===== config.mk =====
export PLATFORM = asap7
export DESIGN_NAME = mem_stage
export DESIGN_NICKNAME = d
export VERILOG_FILES = /design/src/rtl/mem_stage_pkg.sv /design/src/rtl/mem_stage.sv
export SDC_FILE = /design/constraint.sdc
export NUM_CORES = 1
export LEC_CHECK = 0
export BUFFER_PORTS_ARGS = -buffer_cell BUFx2_ASAP7_75t_R
export CAP_MARGIN = 20
export CORE_MARGIN = 1
export CORE_UTILIZATION = 32
export CORNER = WC
export CTS_BUF_LIST = BUFx16f_ASAP7_75t_R
export DETAILED_ROUTE_END_ITERATION = 7
export PLACE_DENSITY = 0.61
export SLEW_MARGIN = 20
export SYNTH_ARGS = -nofsm -noshare
export SYNTH_HDL_FRONTEND = slang
export SYNTH_SLANG_ARGS = --single-unit

===== constraint.sdc =====
# times in ps, capacitances in fF
create_clock -name CLK -period 385 [get_ports CLK]
set_clock_uncertainty 10 [all_clocks]
set_input_delay 38.5 -clock CLK [delete_from_list [all_inputs] [get_ports CLK]]
set_output_delay 38.5 -clock CLK [all_outputs]
set_load 10 [all_outputs]

===== src/rtl/mem_stage_pkg.sv =====
// Shared definitions for the MEM stage: EX/MEM and MEM/WB bus layouts and the
// memory-access FSM encoding. The EX and WB stages import this package so that
// every stage agrees on field positions.
package mem_stage_pkg;

    localparam int XLEN     = 32;
    localparam int REG_W    = 5;
    localparam int EXMEM_W  = 141;
    localparam int MEMWB_W  = 71;

    // EX/MEM bus, MSB first. Bit positions:
    // [140:109] instr, [108] valid, [107] reserved, [106] branch,
    // [105] memtoreg, [104] regwrite, [103] memwrite, [102] memread,
    // [101] zero, [100:69] alu_result, [68:37] store_data, [36:32] rd,
    // [31:0] br_target
    typedef struct packed {
        logic [XLEN-1:0]  instr;
        logic             valid;
        logic             rsvd;
        logic             branch;
        logic             memtoreg;
        logic             regwrite;
        logic             memwrite;
        logic             memread;
        logic             zero;
        logic [XLEN-1:0]  alu_result;
        logic [XLEN-1:0]  store_data;
        logic [REG_W-1:0] rd;
        logic [XLEN-1:0]  br_target;
    } exmem_t;

    // MEM/WB bus, MSB first. Bit positions:
    // [70] memtoreg, [69] regwrite, [68:64] rd, [63:32] alu_result,
    // [31:0] load_data
    typedef struct packed {
        logic             memtoreg;
        logic             regwrite;
        logic [REG_W-1:0] rd;
        logic [XLEN-1:0]  alu_result;
        logic [XLEN-1:0]  load_data;
    } memwb_t;

    // Memory-access FSM: ACCESS issues requests, WAIT_RSP waits for load data
    typedef enum logic [0:0] {
        ST_ACCESS   = 1'b0,
        ST_WAIT_RSP = 1'b1
    } mem_state_e;

    // Word accesses must have the two low address bits clear
    function automatic logic is_misaligned(input logic [XLEN-1:0] addr);
        return (addr[1:0] != 2'b00);
    endfunction

endpackage


===== src/rtl/mem_stage.sv =====
// MEM pipeline stage: holds one instruction in ex_q, drives the data-memory
// request/response handshake, stalls upstream while an access is pending and
// writes the MEM/WB register when the instruction retires.
module mem_stage
    import mem_stage_pkg::*;
#(
    parameter bit ALIGN_CHK = 1'b1
) (
    input  logic               CLK,
    input  logic               RSTN,
    input  logic [EXMEM_W-1:0] EXMEM,
    output logic               STALL,
    output logic               DM_REQ,
    output logic               DM_WE,
    output logic [XLEN-1:0]    DM_ADDR,
    output logic [XLEN-1:0]    DM_WDATA,
    input  logic               DM_GNT,
    input  logic               DM_RVALID,
    input  logic [XLEN-1:0]    DM_RDATA,
    output logic [MEMWB_W-1:0] MEMWB,
    output logic               MEMWB_VALID,
    output logic               PCSRC,
    output logic [XLEN-1:0]    BR_TARGET,
    output logic               ALIGN_ERR
);

    exmem_t     ex_q_r;
    mem_state_e state_r;
    mem_state_e state_next_s;
    memwb_t     memwb_r;
    logic       memwb_valid_r;
    logic       align_err_r;

    logic       misalign_s;
    logic       mem_op_s;
    logic       is_load_s;
    logic       stall_s;
    logic       retire_s;
    logic       dm_req_s;
    logic       pcsrc_s;
    logic       unused_s;

    // Instruction word and reserved bit travel through ex_q but are not used here
    assign unused_s = ^{ex_q_r.instr, ex_q_r.rsvd};

    // Decode the held instruction into access class and alignment status
    always_comb begin
        misalign_s = 1'b0;
        mem_op_s   = 1'b0;
        is_load_s  = 1'b0;
        misalign_s = ALIGN_CHK & ex_q_r.valid & (ex_q_r.memread | ex_q_r.memwrite)
                   & is_misaligned(ex_q_r.alu_result);
        mem_op_s   = ex_q_r.valid & (ex_q_r.memread | ex_q_r.memwrite) & ~misalign_s;
        // An op flagged as both read and write is issued as a store
        is_load_s  = ex_q_r.memread & ~ex_q_r.memwrite;
    end

    // Stage register: capture the upstream bus whenever we are not stalling
    always_ff @(posedge CLK or negedge RSTN) begin
        if (!RSTN) begin
            ex_q_r <= '0;
        end else if (!stall_s) begin
            ex_q_r <= exmem_t'(EXMEM);
        end else begin
            ex_q_r <= ex_q_r;
        end
    end

    // FSM state register
    always_ff @(posedge CLK or negedge RSTN) begin
        if (!RSTN) begin
            state_r <= ST_ACCESS;
        end else begin
            state_r <= state_next_s;
        end
    end

    // FSM next state: a granted load waits for its data; GNT is ignored while waiting
    always_comb begin
        state_next_s = state_r;
        case (state_r)
            ST_ACCESS: begin
                if (mem_op_s && is_load_s && DM_GNT) begin
                    state_next_s = ST_WAIT_RSP;
                end else begin
                    state_next_s = ST_ACCESS;
                end
            end
            ST_WAIT_RSP: begin
                if (DM_RVALID || !mem_op_s) begin
                    state_next_s = ST_ACCESS;
                end else begin
                    state_next_s = ST_WAIT_RSP;
                end
            end
            default: state_next_s = ST_ACCESS;
        endcase
    end

    // FSM outputs: request, stall and retire qualification; RVALID only counts in WAIT_RSP
    always_comb begin
        dm_req_s = 1'b0;
        stall_s  = 1'b0;
        retire_s = 1'b0;
        pcsrc_s  = 1'b0;
        case (state_r)
            ST_ACCESS: begin
                dm_req_s = mem_op_s;
                stall_s  = mem_op_s & (~DM_GNT | is_load_s);
            end
            ST_WAIT_RSP: begin
                dm_req_s = 1'b0;
                stall_s  = mem_op_s & ~DM_RVALID;
            end
            default: begin
                dm_req_s = 1'b0;
                stall_s  = 1'b0;
            end
        endcase
        retire_s = ex_q_r.valid & ~stall_s;
        pcsrc_s  = ex_q_r.valid & ex_q_r.branch & ex_q_r.zero;
    end

    // MEM/WB register: written once per retired instruction, held otherwise
    always_ff @(posedge CLK or negedge RSTN) begin
        if (!RSTN) begin
            memwb_r       <= '0;
            memwb_valid_r <= 1'b0;
            align_err_r   <= 1'b0;
        end else if (retire_s) begin
            memwb_r.load_data  <= (mem_op_s && is_load_s) ? DM_RDATA : 32'h0000_0000;
            memwb_r.alu_result <= ex_q_r.alu_result;
            memwb_r.rd         <= ex_q_r.rd;
            memwb_r.regwrite   <= ex_q_r.regwrite & ~misalign_s;
            memwb_r.memtoreg   <= ex_q_r.memtoreg;
            memwb_valid_r      <= 1'b1;
            align_err_r        <= misalign_s;
        end else begin
            memwb_r       <= memwb_r;
            memwb_valid_r <= 1'b0;
            align_err_r   <= 1'b0;
        end
    end

    assign STALL       = stall_s;
    assign DM_REQ      = dm_req_s;
    assign DM_WE       = ex_q_r.memwrite;
    assign DM_ADDR     = ex_q_r.alu_result;
    assign DM_WDATA    = ex_q_r.store_data;
    assign MEMWB       = memwb_r;
    assign MEMWB_VALID = memwb_valid_r;
    assign PCSRC       = pcsrc_s;
    assign BR_TARGET   = ex_q_r.br_target;
    assign ALIGN_ERR   = align_err_r;

endmodule


==> results of run 1 <==
## power groups by stage
stage          registers [mW]  logic [mW]  clock network, mW
3_3_place_gp            0.419       0.378                  0
5_1_grt                 0.416       0.456              0.447
6_report                0.414       0.440              0.426
2_1_floorplan           0.417       0.305                  0
4_1_cts                 0.414       0.435              0.433
3_5_place_dp            0.420       0.379                  0
## critical path, stage by stage, from the launching register on
cell and delay [ps]:
DFFASRHQNx1 98, AND2x2 45, OR3x1 43, OR3x1 52, BUFx6f 34, INVx6 12
BUFx12f 26
## layout by cell type (no fill, tap or decap), drive strengths merged, types with 4 or more instances in the layout
| master | n |
|---|---|
| OAI21 | 27 |
| OR5 | 27 |
| OR3 | 4 |
| AOI22 | 38 |
| AND2 | 48 |
| AO32 | 6 |
| AO31 | 28 |
| DFFASRHQN | 182 |
| AND4 | 105 |
| TIEHI | 182 |
| INV | 225 |
| AO21 | 106 |
| BUF | 669 |
## kinds of logic after synthesis
group / share of synthesized area
buffers and inverters: 0.183
other: 0.000314
AO/OA/AOI/OAI: 0.184
AND/OR/NAND/NOR: 0.138
flip-flops: 0.495
## routing by layer
metal  GRT usage  vias up
M1             -     4286
M2         0.203     6300
M5        0.0362        0
M3         0.183      897
M6             0        0
M7             0        -
M4        0.0385      203
## sequential cells by signal, indices dropped and copies added (netlist names)
register,count
MEMWB,71
BR_TARGET,32
DM_ADDR,32
DM_WDATA,32
ex_q_r,11
ALIGN_ERR,1
DM_WE,1
MEMWB_VALID,1
state_r,1
## final cells by class
class	count	area [sq um]
clock buffer	17	5.45
sequential	182	69.0
tie	182	7.96
tap	152	4.43
multi-input combinational	399	45.3
clock inverter	13	0.860
timing repair buffer	652	58.8
inverter	212	9.46
fill	2035	225
## stage by stage
step	util	setup WS [ps]	total power [mW]	hold slack [ps]
global route	0.472	-80.9	1.32	0.182
global placement	0.394	-29.2	0.798	63.1
CTS	0.467	-72.5	1.28	0.0267
floorplan	-	-30.6	0.722	0.252
detailed placement	0.394	-27.5	0.799	64.3
finish	0.472	-64.1	1.28	4.60
## repair_timing
| action | CTS | global route |
|---|---|---|
| hold endpoints to repair | 168 | 2 |
| hold buffers | 214 | 2 |
| cloned | 16 | 4 |
| endpoints found under the setup margin | 181 | 185 |
| pin swaps | 10 | 7 |
| setup buffers | 14 | 7 |
## path summary, 6_finish.rpt
| check | cells past startpoint | slack [ps] | to |
|---|---|---|---|
| worst max-delay path | 6 | -64 | STALL |
| worst min-delay path | 3 | 5 | DM_ADDR[1]$_DFFE_PN0N_ |
| worst max register to register | 8 | -63 | MEMWB[62]$_DFFE_PN0P_ |
| worst min register to register | 1 | 71 | MEMWB[10]$_DFFE_PN0P_ |
| max in group asynchronous | 5 | 229 | MEMWB[34]$_DFFE_PN0P_ |
| min in group asynchronous | 4 | 16 | MEMWB[36]$_DFFE_PN0P_ |
==> flow_summary.yaml, run 1 <==
status:
  outcome: "finished with violations"
  violations: "setup timing"
logic_synthesis:
  synth_area_sq_um: 139
  async_flop_share: 1.00
  yosysMostFrequentCell: "INVx1"
  yosys_warnings: 1
  syn_avg_cell_area_sq_um: 0.142
  synthCells: 979
  ys.flop_type: "DFFASRHQNx1"
  synth_top_area_share: 0.495
  synth_commonest_cells: "209 x INVx1, 182 x DFFASRHQNx1, 155 x BUFx2"
  yosysSeqAreaShare: 0.495
  synth_largest_area_cell: "DFFASRHQNx1"
  synth_cell_types: 28
  ys_ff_latch: 182
  synth.area.top_cells: "DFFASRHQNx1 50%, BUFx2 8.1%, AND4x1 7.7%"
placement:
  hpwl_mm: 2.69
  dp.cells: 1525
  postPlaceCellArea_sq_um: 168
  portBuffers: 316
  gp_congestion: 0.556
clocking:
  clk_pin_slew_ps: 18
  cts_buffers: 17
  htreeDepth: 4
  cts.path.max_buffers: 2
  clockRootBuffer: "BUFx16f"
  cts_tree: "done"
  clk_latency_ps: 91
  cts_sinks: 182
timing:
  rsz0062_at_grt: "yes"
  hold_viol: 0
  final.setup.worst_slack_ps: -64.1
  setup_tns_ps: -7741
  final.period_utilization: 1.17
  relSlewSlack: 0.520
  setup_violations: 182
  worst_pin_slew_ps: 154
  maxSlewViolCount: 0
  timing.fmax_ghz: 2.23
  fin_crit_ps: 449
layout:
  drive_gt1_frac: 0.463
  n_antenna_cell: 0
  nets: 1823
  synthToLayoutAreaGrowth_pct: 44.4
  design_area_sq_um: 201
  stdcell_count: 1809
routing:
  drt_iter0_drc: 206
  drtAntennaViolNets: 0
  m2_length_mm: 1.45
  num_vias: 11686
  wl_m4_um: 449
  drt_first_pass_iters: 4
  vias_per_cell: 6.46
  wl_per_cell_um: 2.22
  routed_wirelength_mm: 4.02
  route.detailed.drc: 0
  wl_m3_mm: 1.92
  top_layer_used: "M5"
pwr:
  vdd_ir_drop_max_uv: 3330
  powerDensity_nw_per_um2: 6360
  internal_power_mw: 0.794
  p_switching_mw: 0.484
  switching_share: 0.378
  p_comb_frac: 0.344
  p_clk_frac: 0.333
  pwr-share-seq: 0.323
  p_leak_nw: 2310
die:
  die_x_um: 22.9
  die_h_um: 22.9
  num_io_pins: 350
  design.core.area_sq_um: 427
  start_util: 0.327
  die_area_sq_um: 523
  rows: 76
critical_path:
  critPathLaunchType: "flip-flop"
  worst-path-max-fanout: 3
  end_kind: "primary output"
  critical_path_class: "reg2out"
  crit_start: "ex_q_r[102]$_DFFE_PN0N_"
  regToRegStartpoint: "ex_q_r[102]$_DFFE_PN0N_"
  arrival_ps: 401
  cp.required_ps: 337
global_routing:
  grt_max_degree: 51
  grt_pass1_vias: 11174
  grtUsageTotal: 0.0936
  overflow: 0
  grt_pass1_wl_mm: 6.08
worst_hold_path:
  min_from: "EXMEM[70]"
  hp-class: "in2reg"
run:
  maxCapViolations: 0
Note: power is estimated with default switching activity, not from simulation.
==> run 2: changes to the inputs <==
CORE_ASPECT_RATIO = 0.5   (was unset)
CTS_CLUSTER_SIZE = 8   (was unset)
==> run 2 against run 1 <==
The run still ends with setup timing unresolved. Clock-buffer cell count is the same. First-iteration DRC count grew 46%. Sequential cell count is the same. Worst setup slack better by 5.0 ps. Critical endpoint is now MEMWB[67]$_DFFE_PN0P_.
==> flow_summary.yaml, run 2 (same netlist as run 1, synthesis figures left out) <==
timing:
  hold_viol: 0
  setup_violations: 181
  relSlewSlack: 0.502
  timing.fmax_ghz: 2.25
  fin_crit_ps: 444
  fin_hold_ws_ps: 2.09
  final.setup.worst_slack_ps: -59.1
  worst_pin_slew_ps: 159
  maxSlewViolCount: 0
  rsz0062_at_grt: "yes"
  final.period_utilization: 1.15
clocking:
  clk_pin_slew_ps: 21
  cts_tree: "done"
  cts.path.max_buffers: 2
  clk_latency_ps: 84
  clockRootBuffer: "BUFx16f"
  htreeDepth: 4
  cts_sinks: 182
  cts_buffers: 17
routing:
  wl_per_cell_um: 2.22
  routed_wirelength_mm: 3.87
  drt_iter0_drc: 301
  route.detailed.drc: 0
  drt_first_pass_iters: 4
  vias_per_cell: 6.50
  num_vias: 11338
  drtAntennaViolNets: 0
critical_path:
  cpMaxStageDelayCell: "DFFASRHQNx1"
  cp.required_ps: 421
  worst-path-max-fanout: 11
  end_kind: "flip-flop"
  arrival_ps: 480
  critPathLaunchType: "flip-flop"
  path_cells: "AND2x2 -> OR3x1 -> OR3x1 -> BUFx6f -> BUFx2 -> BUFx12f -> BUFx12f -> AOI22x1"
  critical_path_class: "reg2reg"
  critPathMaxStageDelay_ps: 94
run:
  maxCapViolations: 0
status:
  outcome: "finished with violations"
  violations: "setup timing"
global_routing:
  grt_pass1_vias: 10931
  grtUsageTotal: 0.0864
  grt_max_degree: 61
  overflow: 0
  grt_pass1_wl_mm: 5.72
pwr:
  vdd_ir_drop_max_uv: 4070
  pwr-share-seq: 0.322
  p_comb_frac: 0.339
  internal_power_mw: 0.794
  p_switching_mw: 0.489
  switching_share: 0.381
  powerDensity_nw_per_um2: 6530
  p_leak_nw: 2230
  p_clk_frac: 0.339
  power_mw: 1.29
layout:
  design_area_sq_um: 197
  layout_common_cells: "505 x BUFx2, 210 x INVx1, 182 x DFFASRHQNx1, 182 x TIEHIx1"
  nets: 1773
  n_antenna_cell: 0
  synthToLayoutAreaGrowth_pct: 41.2
  largest_reg_flops: 71
  final_common_cell: "BUFx2"
  drive_gt1_frac: 0.447
die:
  start_util: 0.325
  die_x_um: 31.5
  die_h_um: 16.8
  num_io_pins: 350
  die_area_sq_um: 528
  rows: 54
  design.core.area_sq_um: 429
placement:
  portBuffers: 316
  hpwl_mm: 2.66
  post-place-ws_ps: -23.8
  postPlaceCellArea_sq_um: 166
  gp_congestion: 0.572
worst_hold_path:
  hp-class: "in2reg"
## run 2: changes by cell type in the layout (fill, tap and decap cells not counted), moves of 2 or more
cell,delta
INVx3,+2
BUFx12f,-2
INVx6,+2
BUFx5,-3
INVx2,-3
BUFx6f,-2
BUFx2,-42
## run 2: what timing repair did
action                                 in CTS  in global routing
setup buffers                              15                  2
cloned                                     12                  9
pin swaps                                  12                  6
setup endpoints to repair                 179                183
gates resized for setup                   112                 39
hold buffers                              177                  2
endpoints found under the hold margin     183                  2
## run 2: layout make-up
type / count / area (sq um)
Fill cell: 2192 / 232
Tie cell: 182 / 7.96
Multi-Input combinational cell: 399 / 45.3
Clock buffer: 17 / 5.45
Timing Repair Buffer: 602 / 54.4
Inverter: 212 / 9.49
Tap cell: 136 / 3.97
Clock inverter: 15 / 1.12
Sequential cell: 182 / 69.0
## run 2: through the flow
step                cells  utilization  TNS, ps
floorplan            1160            -    -1913
global placement     1497        0.388    -1418
detailed placement   1497        0.388    -1452
CTS                  1732        0.450    -3258
global route         1745        0.458    -6459
finish               1745        0.458    -5195
## run 2: path summary, 6_finish.rpt
kind                            slack [ps]               startpoint  cells after the start                 endpoint
worst max-delay path                   -59  ex_q_r[102]$_DFFE_PN0N_                      8    MEMWB[67]$_DFFE_PN0P_
worst min-delay path                     2               EXMEM[106]                      3  ex_q_r[106]$_DFFE_PN0N_
worst max register to register         -59  ex_q_r[102]$_DFFE_PN0N_                      8    MEMWB[67]$_DFFE_PN0P_
worst min register to register          71     MEMWB[6]$_DFFE_PN0P_                      1     MEMWB[6]$_DFFE_PN0P_
max in group asynchronous              217                     RSTN                      4  DM_WDATA[7]$_DFFE_PN0N_
min in group asynchronous               11                     RSTN                      3    MEMWB[29]$_DFFE_PN0P_
## run 2: critical path: cells and delay by family (launching register included)
kind / cells / cell delay, ps
compound gates: 1 / 21
buf+inv: 4 / 138
simple gates: 3 / 136
flops: 1 / 94
## run 2: power groups by stage
stage	sequential (mW)	clock, mW	combinational, mW
after floorplan	0.417	0	0.305
after CTS	0.414	0.438	0.427
after global routing	0.416	0.451	0.451
after detailed placement	0.419	0	0.378
after global placement	0.419	0	0.377
final	0.414	0.435	0.436
## run 2: routing by layer
metal,routed length [um],GRT usage,vias up
M1,-,-,4188
M2,1200,0.161,6056
M3,2070,0.194,749
M4,239,0.0176,345
M5,366,0.0477,0
M6,0,0,0
M7,0,0,-
==> run 3: changes to the inputs <==
ABC_AREA = 1   (was unset)
==> run 3 against run 2 <==
The flow still finishes with violations (setup timing). Power is 0.36% lower. Non-clock buffer count is 2 lower. Worst hold slack better by 0.41 ps. Sequential power is 3% lower. Utilization is 2.4 points higher. First-iteration DRC count is 41% lower. Sequential share of layout area is 1.8 points lower. Die area hardly changed. Sequential cell count stayed put. Global-route usage is 0.72 points lower. Clock power is 2% lower.
==> flow_summary.yaml, run 3 <==
status:
  outcome: "finished with violations"
  violations: "setup timing"
logic_synthesis:
  yosys_warnings: 1
  ys_ff_latch: 182
  synth_cell_types: 19
  synth_top_area_share: 0.495
  synthCells: 1014
  synth.area.top_cells: "DFFASRHQNx1 50%, NAND2x1 16%, OAI21x1 9.0%"
  synth_largest_area_cell: "DFFASRHQNx1"
  syn_avg_cell_area_sq_um: 0.137
  async_flop_share: 1.00
  yosysSeqAreaShare: 0.495
  ys.flop_type: "DFFASRHQNx1"
  synth_area_sq_um: 139
  synth_commonest_cells: "249 x NAND2x1, 214 x INVx1, 182 x DFFASRHQNx1"
  yosysMostFrequentCell: "NAND2x1"
clocking:
  cts_sinks: 182
  htreeDepth: 4
  cts.path.max_buffers: 2
  cts_tree: "done"
  clk_pin_slew_ps: 18
  clk_latency_ps: 86
  clockRootBuffer: "BUFx16f"
  cts_buffers: 17
routing:
  drtAntennaViolNets: 0
  route.detailed.drc: 0
  drt_first_pass_iters: 3
  drt_iter0_drc: 179
  wl_per_cell_um: 1.84
  num_vias: 10148
  routed_wirelength_mm: 3.36
  vias_per_cell: 5.56
die:
  die_h_um: 16.8
  die_x_um: 31.5
  rows: 54
  die_area_sq_um: 528
  start_util: 0.324
  num_io_pins: 350
  design.core.area_sq_um: 430
placement:
  portBuffers: 316
  gp_congestion: 0.553
  hpwl_mm: 2.44
layout:
  final_util: 0.483
  nets: 1853
  layout_common_cells: "511 x BUFx2, 217 x INVx1, 189 x NAND2x2"
  n_antenna_cell: 0
  largest_reg_flops: 71
  fillCellCount: 2147
  drive_gt1_frac: 0.489
  final_common_cell: "BUFx2"
  synthToLayoutAreaGrowth_pct: 48.9
global_routing:
  grt_max_degree: 58
  overflow: 0
  grt_pass1_wl_mm: 5.25
  grt_pass1_vias: 10245
  grtUsageTotal: 0.0792
critical_path:
  critical_path_class: "reg2reg"
  r2r_end: "BR_TARGET[5]$_DFFE_PN0N_"
  reg2reg_depth: 9
  worst-path-max-fanout: 15
  regToRegStartpoint: "state_r$_DFF_PN0_"
  ff2ff_setup_slack_ps: -43
  path_cells: "BUFx3 -> NOR2x1 -> AOI21x1 -> NAND2x2 -> BUFx4f -> BUFx6f -> BUFx12f -> NAND2x1 -> OAI21x1"
  cp.required_ps: 421
  critPathLaunchType: "flip-flop"
  cpMaxStageDelayCell: "DFFASRHQNx1"
  critPathMaxStageDelay_ps: 102
  crit_start: "state_r$_DFF_PN0_"
  end_kind: "flip-flop"
  arrival_ps: 464
worst_hold_path:
  hp-class: "in2reg"
  whs_endpoint: "MEMWB[14]$_DFFE_PN0P_"
  holdPathStages: 5
  min_from: "DM_RDATA[14]"
timing:
  relSlewSlack: 0.473
  rsz0062_at_grt: "yes"
  worst_pin_slew_ps: 169
  fin_crit_ps: 428
  setup_violations: 168
  maxSlewViolCount: 0
  fin_hold_ws_ps: 2.50
  timing.fmax_ghz: 2.34
  final.period_utilization: 1.11
  hold_viol: 0
  final.setup.worst_slack_ps: -42.9
run:
  maxCapViolations: 0
pwr:
  vdd_ir_drop_max_uv: 3740
  powerDensity_nw_per_um2: 6170
  p_leak_nw: 2220
==> run 3: cell count changes in the layout (fill, tap and decap cells not counted), sizes merged, moves of 2 or more <==
| cell | previous run | this run |
|---|---|---|
| NAND2 | 3 | 320 |
| AND4 | 105 | 0 |
| AO21 | 106 | 2 |
| OAI21 | 27 | 108 |
| AND2 | 48 | 4 |
| AOI22 | 38 | 0 |
| NOR2 | 1 | 38 |
| AO31 | 28 | 0 |
| OR5 | 27 | 0 |
| AO32 | 6 | 0 |
| OR3 | 4 | 1 |
| AOI21 | 1 | 3 |
| BUF | 619 | 617 |
| INV | 227 | 229 |
==> run 3: critical path, delay by kind of cell (launching register included) <==
kind	cells	cell delay [ps]
buffers and inverters	4	156
flip-flops	1	102
AND/OR/NAND/NOR	3	73
AO/OA/AOI/OAI	2	42
==> run 3: kinds of logic (layout without fill, tap and decap cells) <==
logic type             count (synthesis)  after routing  share of synthesized area
AOI/OAI and AO/OA                    113            113                     0.0942
other                                  1            182                   0.000314
buffers and inverters                353            846                      0.150
DFF                                  182            182                      0.495
and+or+nand+nor                      365            365                      0.260
==> run 3: repair_timing <==
item                                   CTS  global route
setup endpoints to repair              157           181
pin swaps                               40            10
gates cloned                            14             0
endpoints found under the hold margin  184             5
setup buffers                           18             2
hold buffers                           184             5
gates resized for setup                208            41
==> run 3: area by class of cell <==
| cell class | count | area [sq um] | share of cell area |
|---|---|---|---|
| inverter | 215 | 9.49 | 0.0457 |
| clock inverter | 14 | 0.904 | 0.00436 |
| sequential | 182 | 69.0 | 0.333 |
| tie | 182 | 7.96 | 0.0384 |
| timing repair buffer | 600 | 54.2 | 0.261 |
| tap | 136 | 3.97 | 0.0191 |
| multi-input combinational | 478 | 56.5 | 0.272 |
| clock buffer | 17 | 5.45 | 0.0263 |
==> run 3: layer usage <==
metal,vias up,share of wire,wire (um),global-route usage
M5,2,0.099,331,0.0440
M3,505,0.56,1890,0.185
M2,5358,0.29,968,0.136
M7,-,0,0,0
M1,3955,-,-,-
M6,0,0,0,0
M4,328,0.050,169,0.0199
==> run 3: how the worst max path moves through the flow <==
stage	to	slack, ps	cells after the start
2_1_floorplan	MEMWB[0]$_DFFE_PN0P_	-42	7
3_3_place_gp	MEMWB[49]$_DFFE_PN0P_	-25	7
3_5_place_dp	MEMWB[45]$_DFFE_PN0P_	-28	7
4_1_cts	STALL	-41	7
5_1_grt	STALL	-59	7
6_report	BR_TARGET[5]$_DFFE_PN0N_	-43	9
==> run 3: report_power, final <==
| group | leakage, nW | internal (mW) | switching [mW] |
|---|---|---|---|
| logic | 1660 | 0.153 | 0.299 |
| registers | 424 | 0.380 | 0.0211 |
| clock network | 132 | 0.245 | 0.180 |
==> run 3: through the flow <==
stage / TNS, ps / power, mW / cell area (sq um) / setup WS, ps / std cells
5_1_grt: -7379 / 1.32 / 207 / -58.9 / 1824
6_report: -4136 / 1.28 / 207 / -42.9 / 1824
3_3_place_gp: -1980 / 0.782 / 171 / -24.9 / 1570
3_5_place_dp: -2299 / 0.784 / 171 / -27.9 / 1570
2_1_floorplan: -4443 / 0.709 / 149 / -42.3 / 1195
4_1_cts: -3643 / 1.28 / 205 / -40.5 / 1817
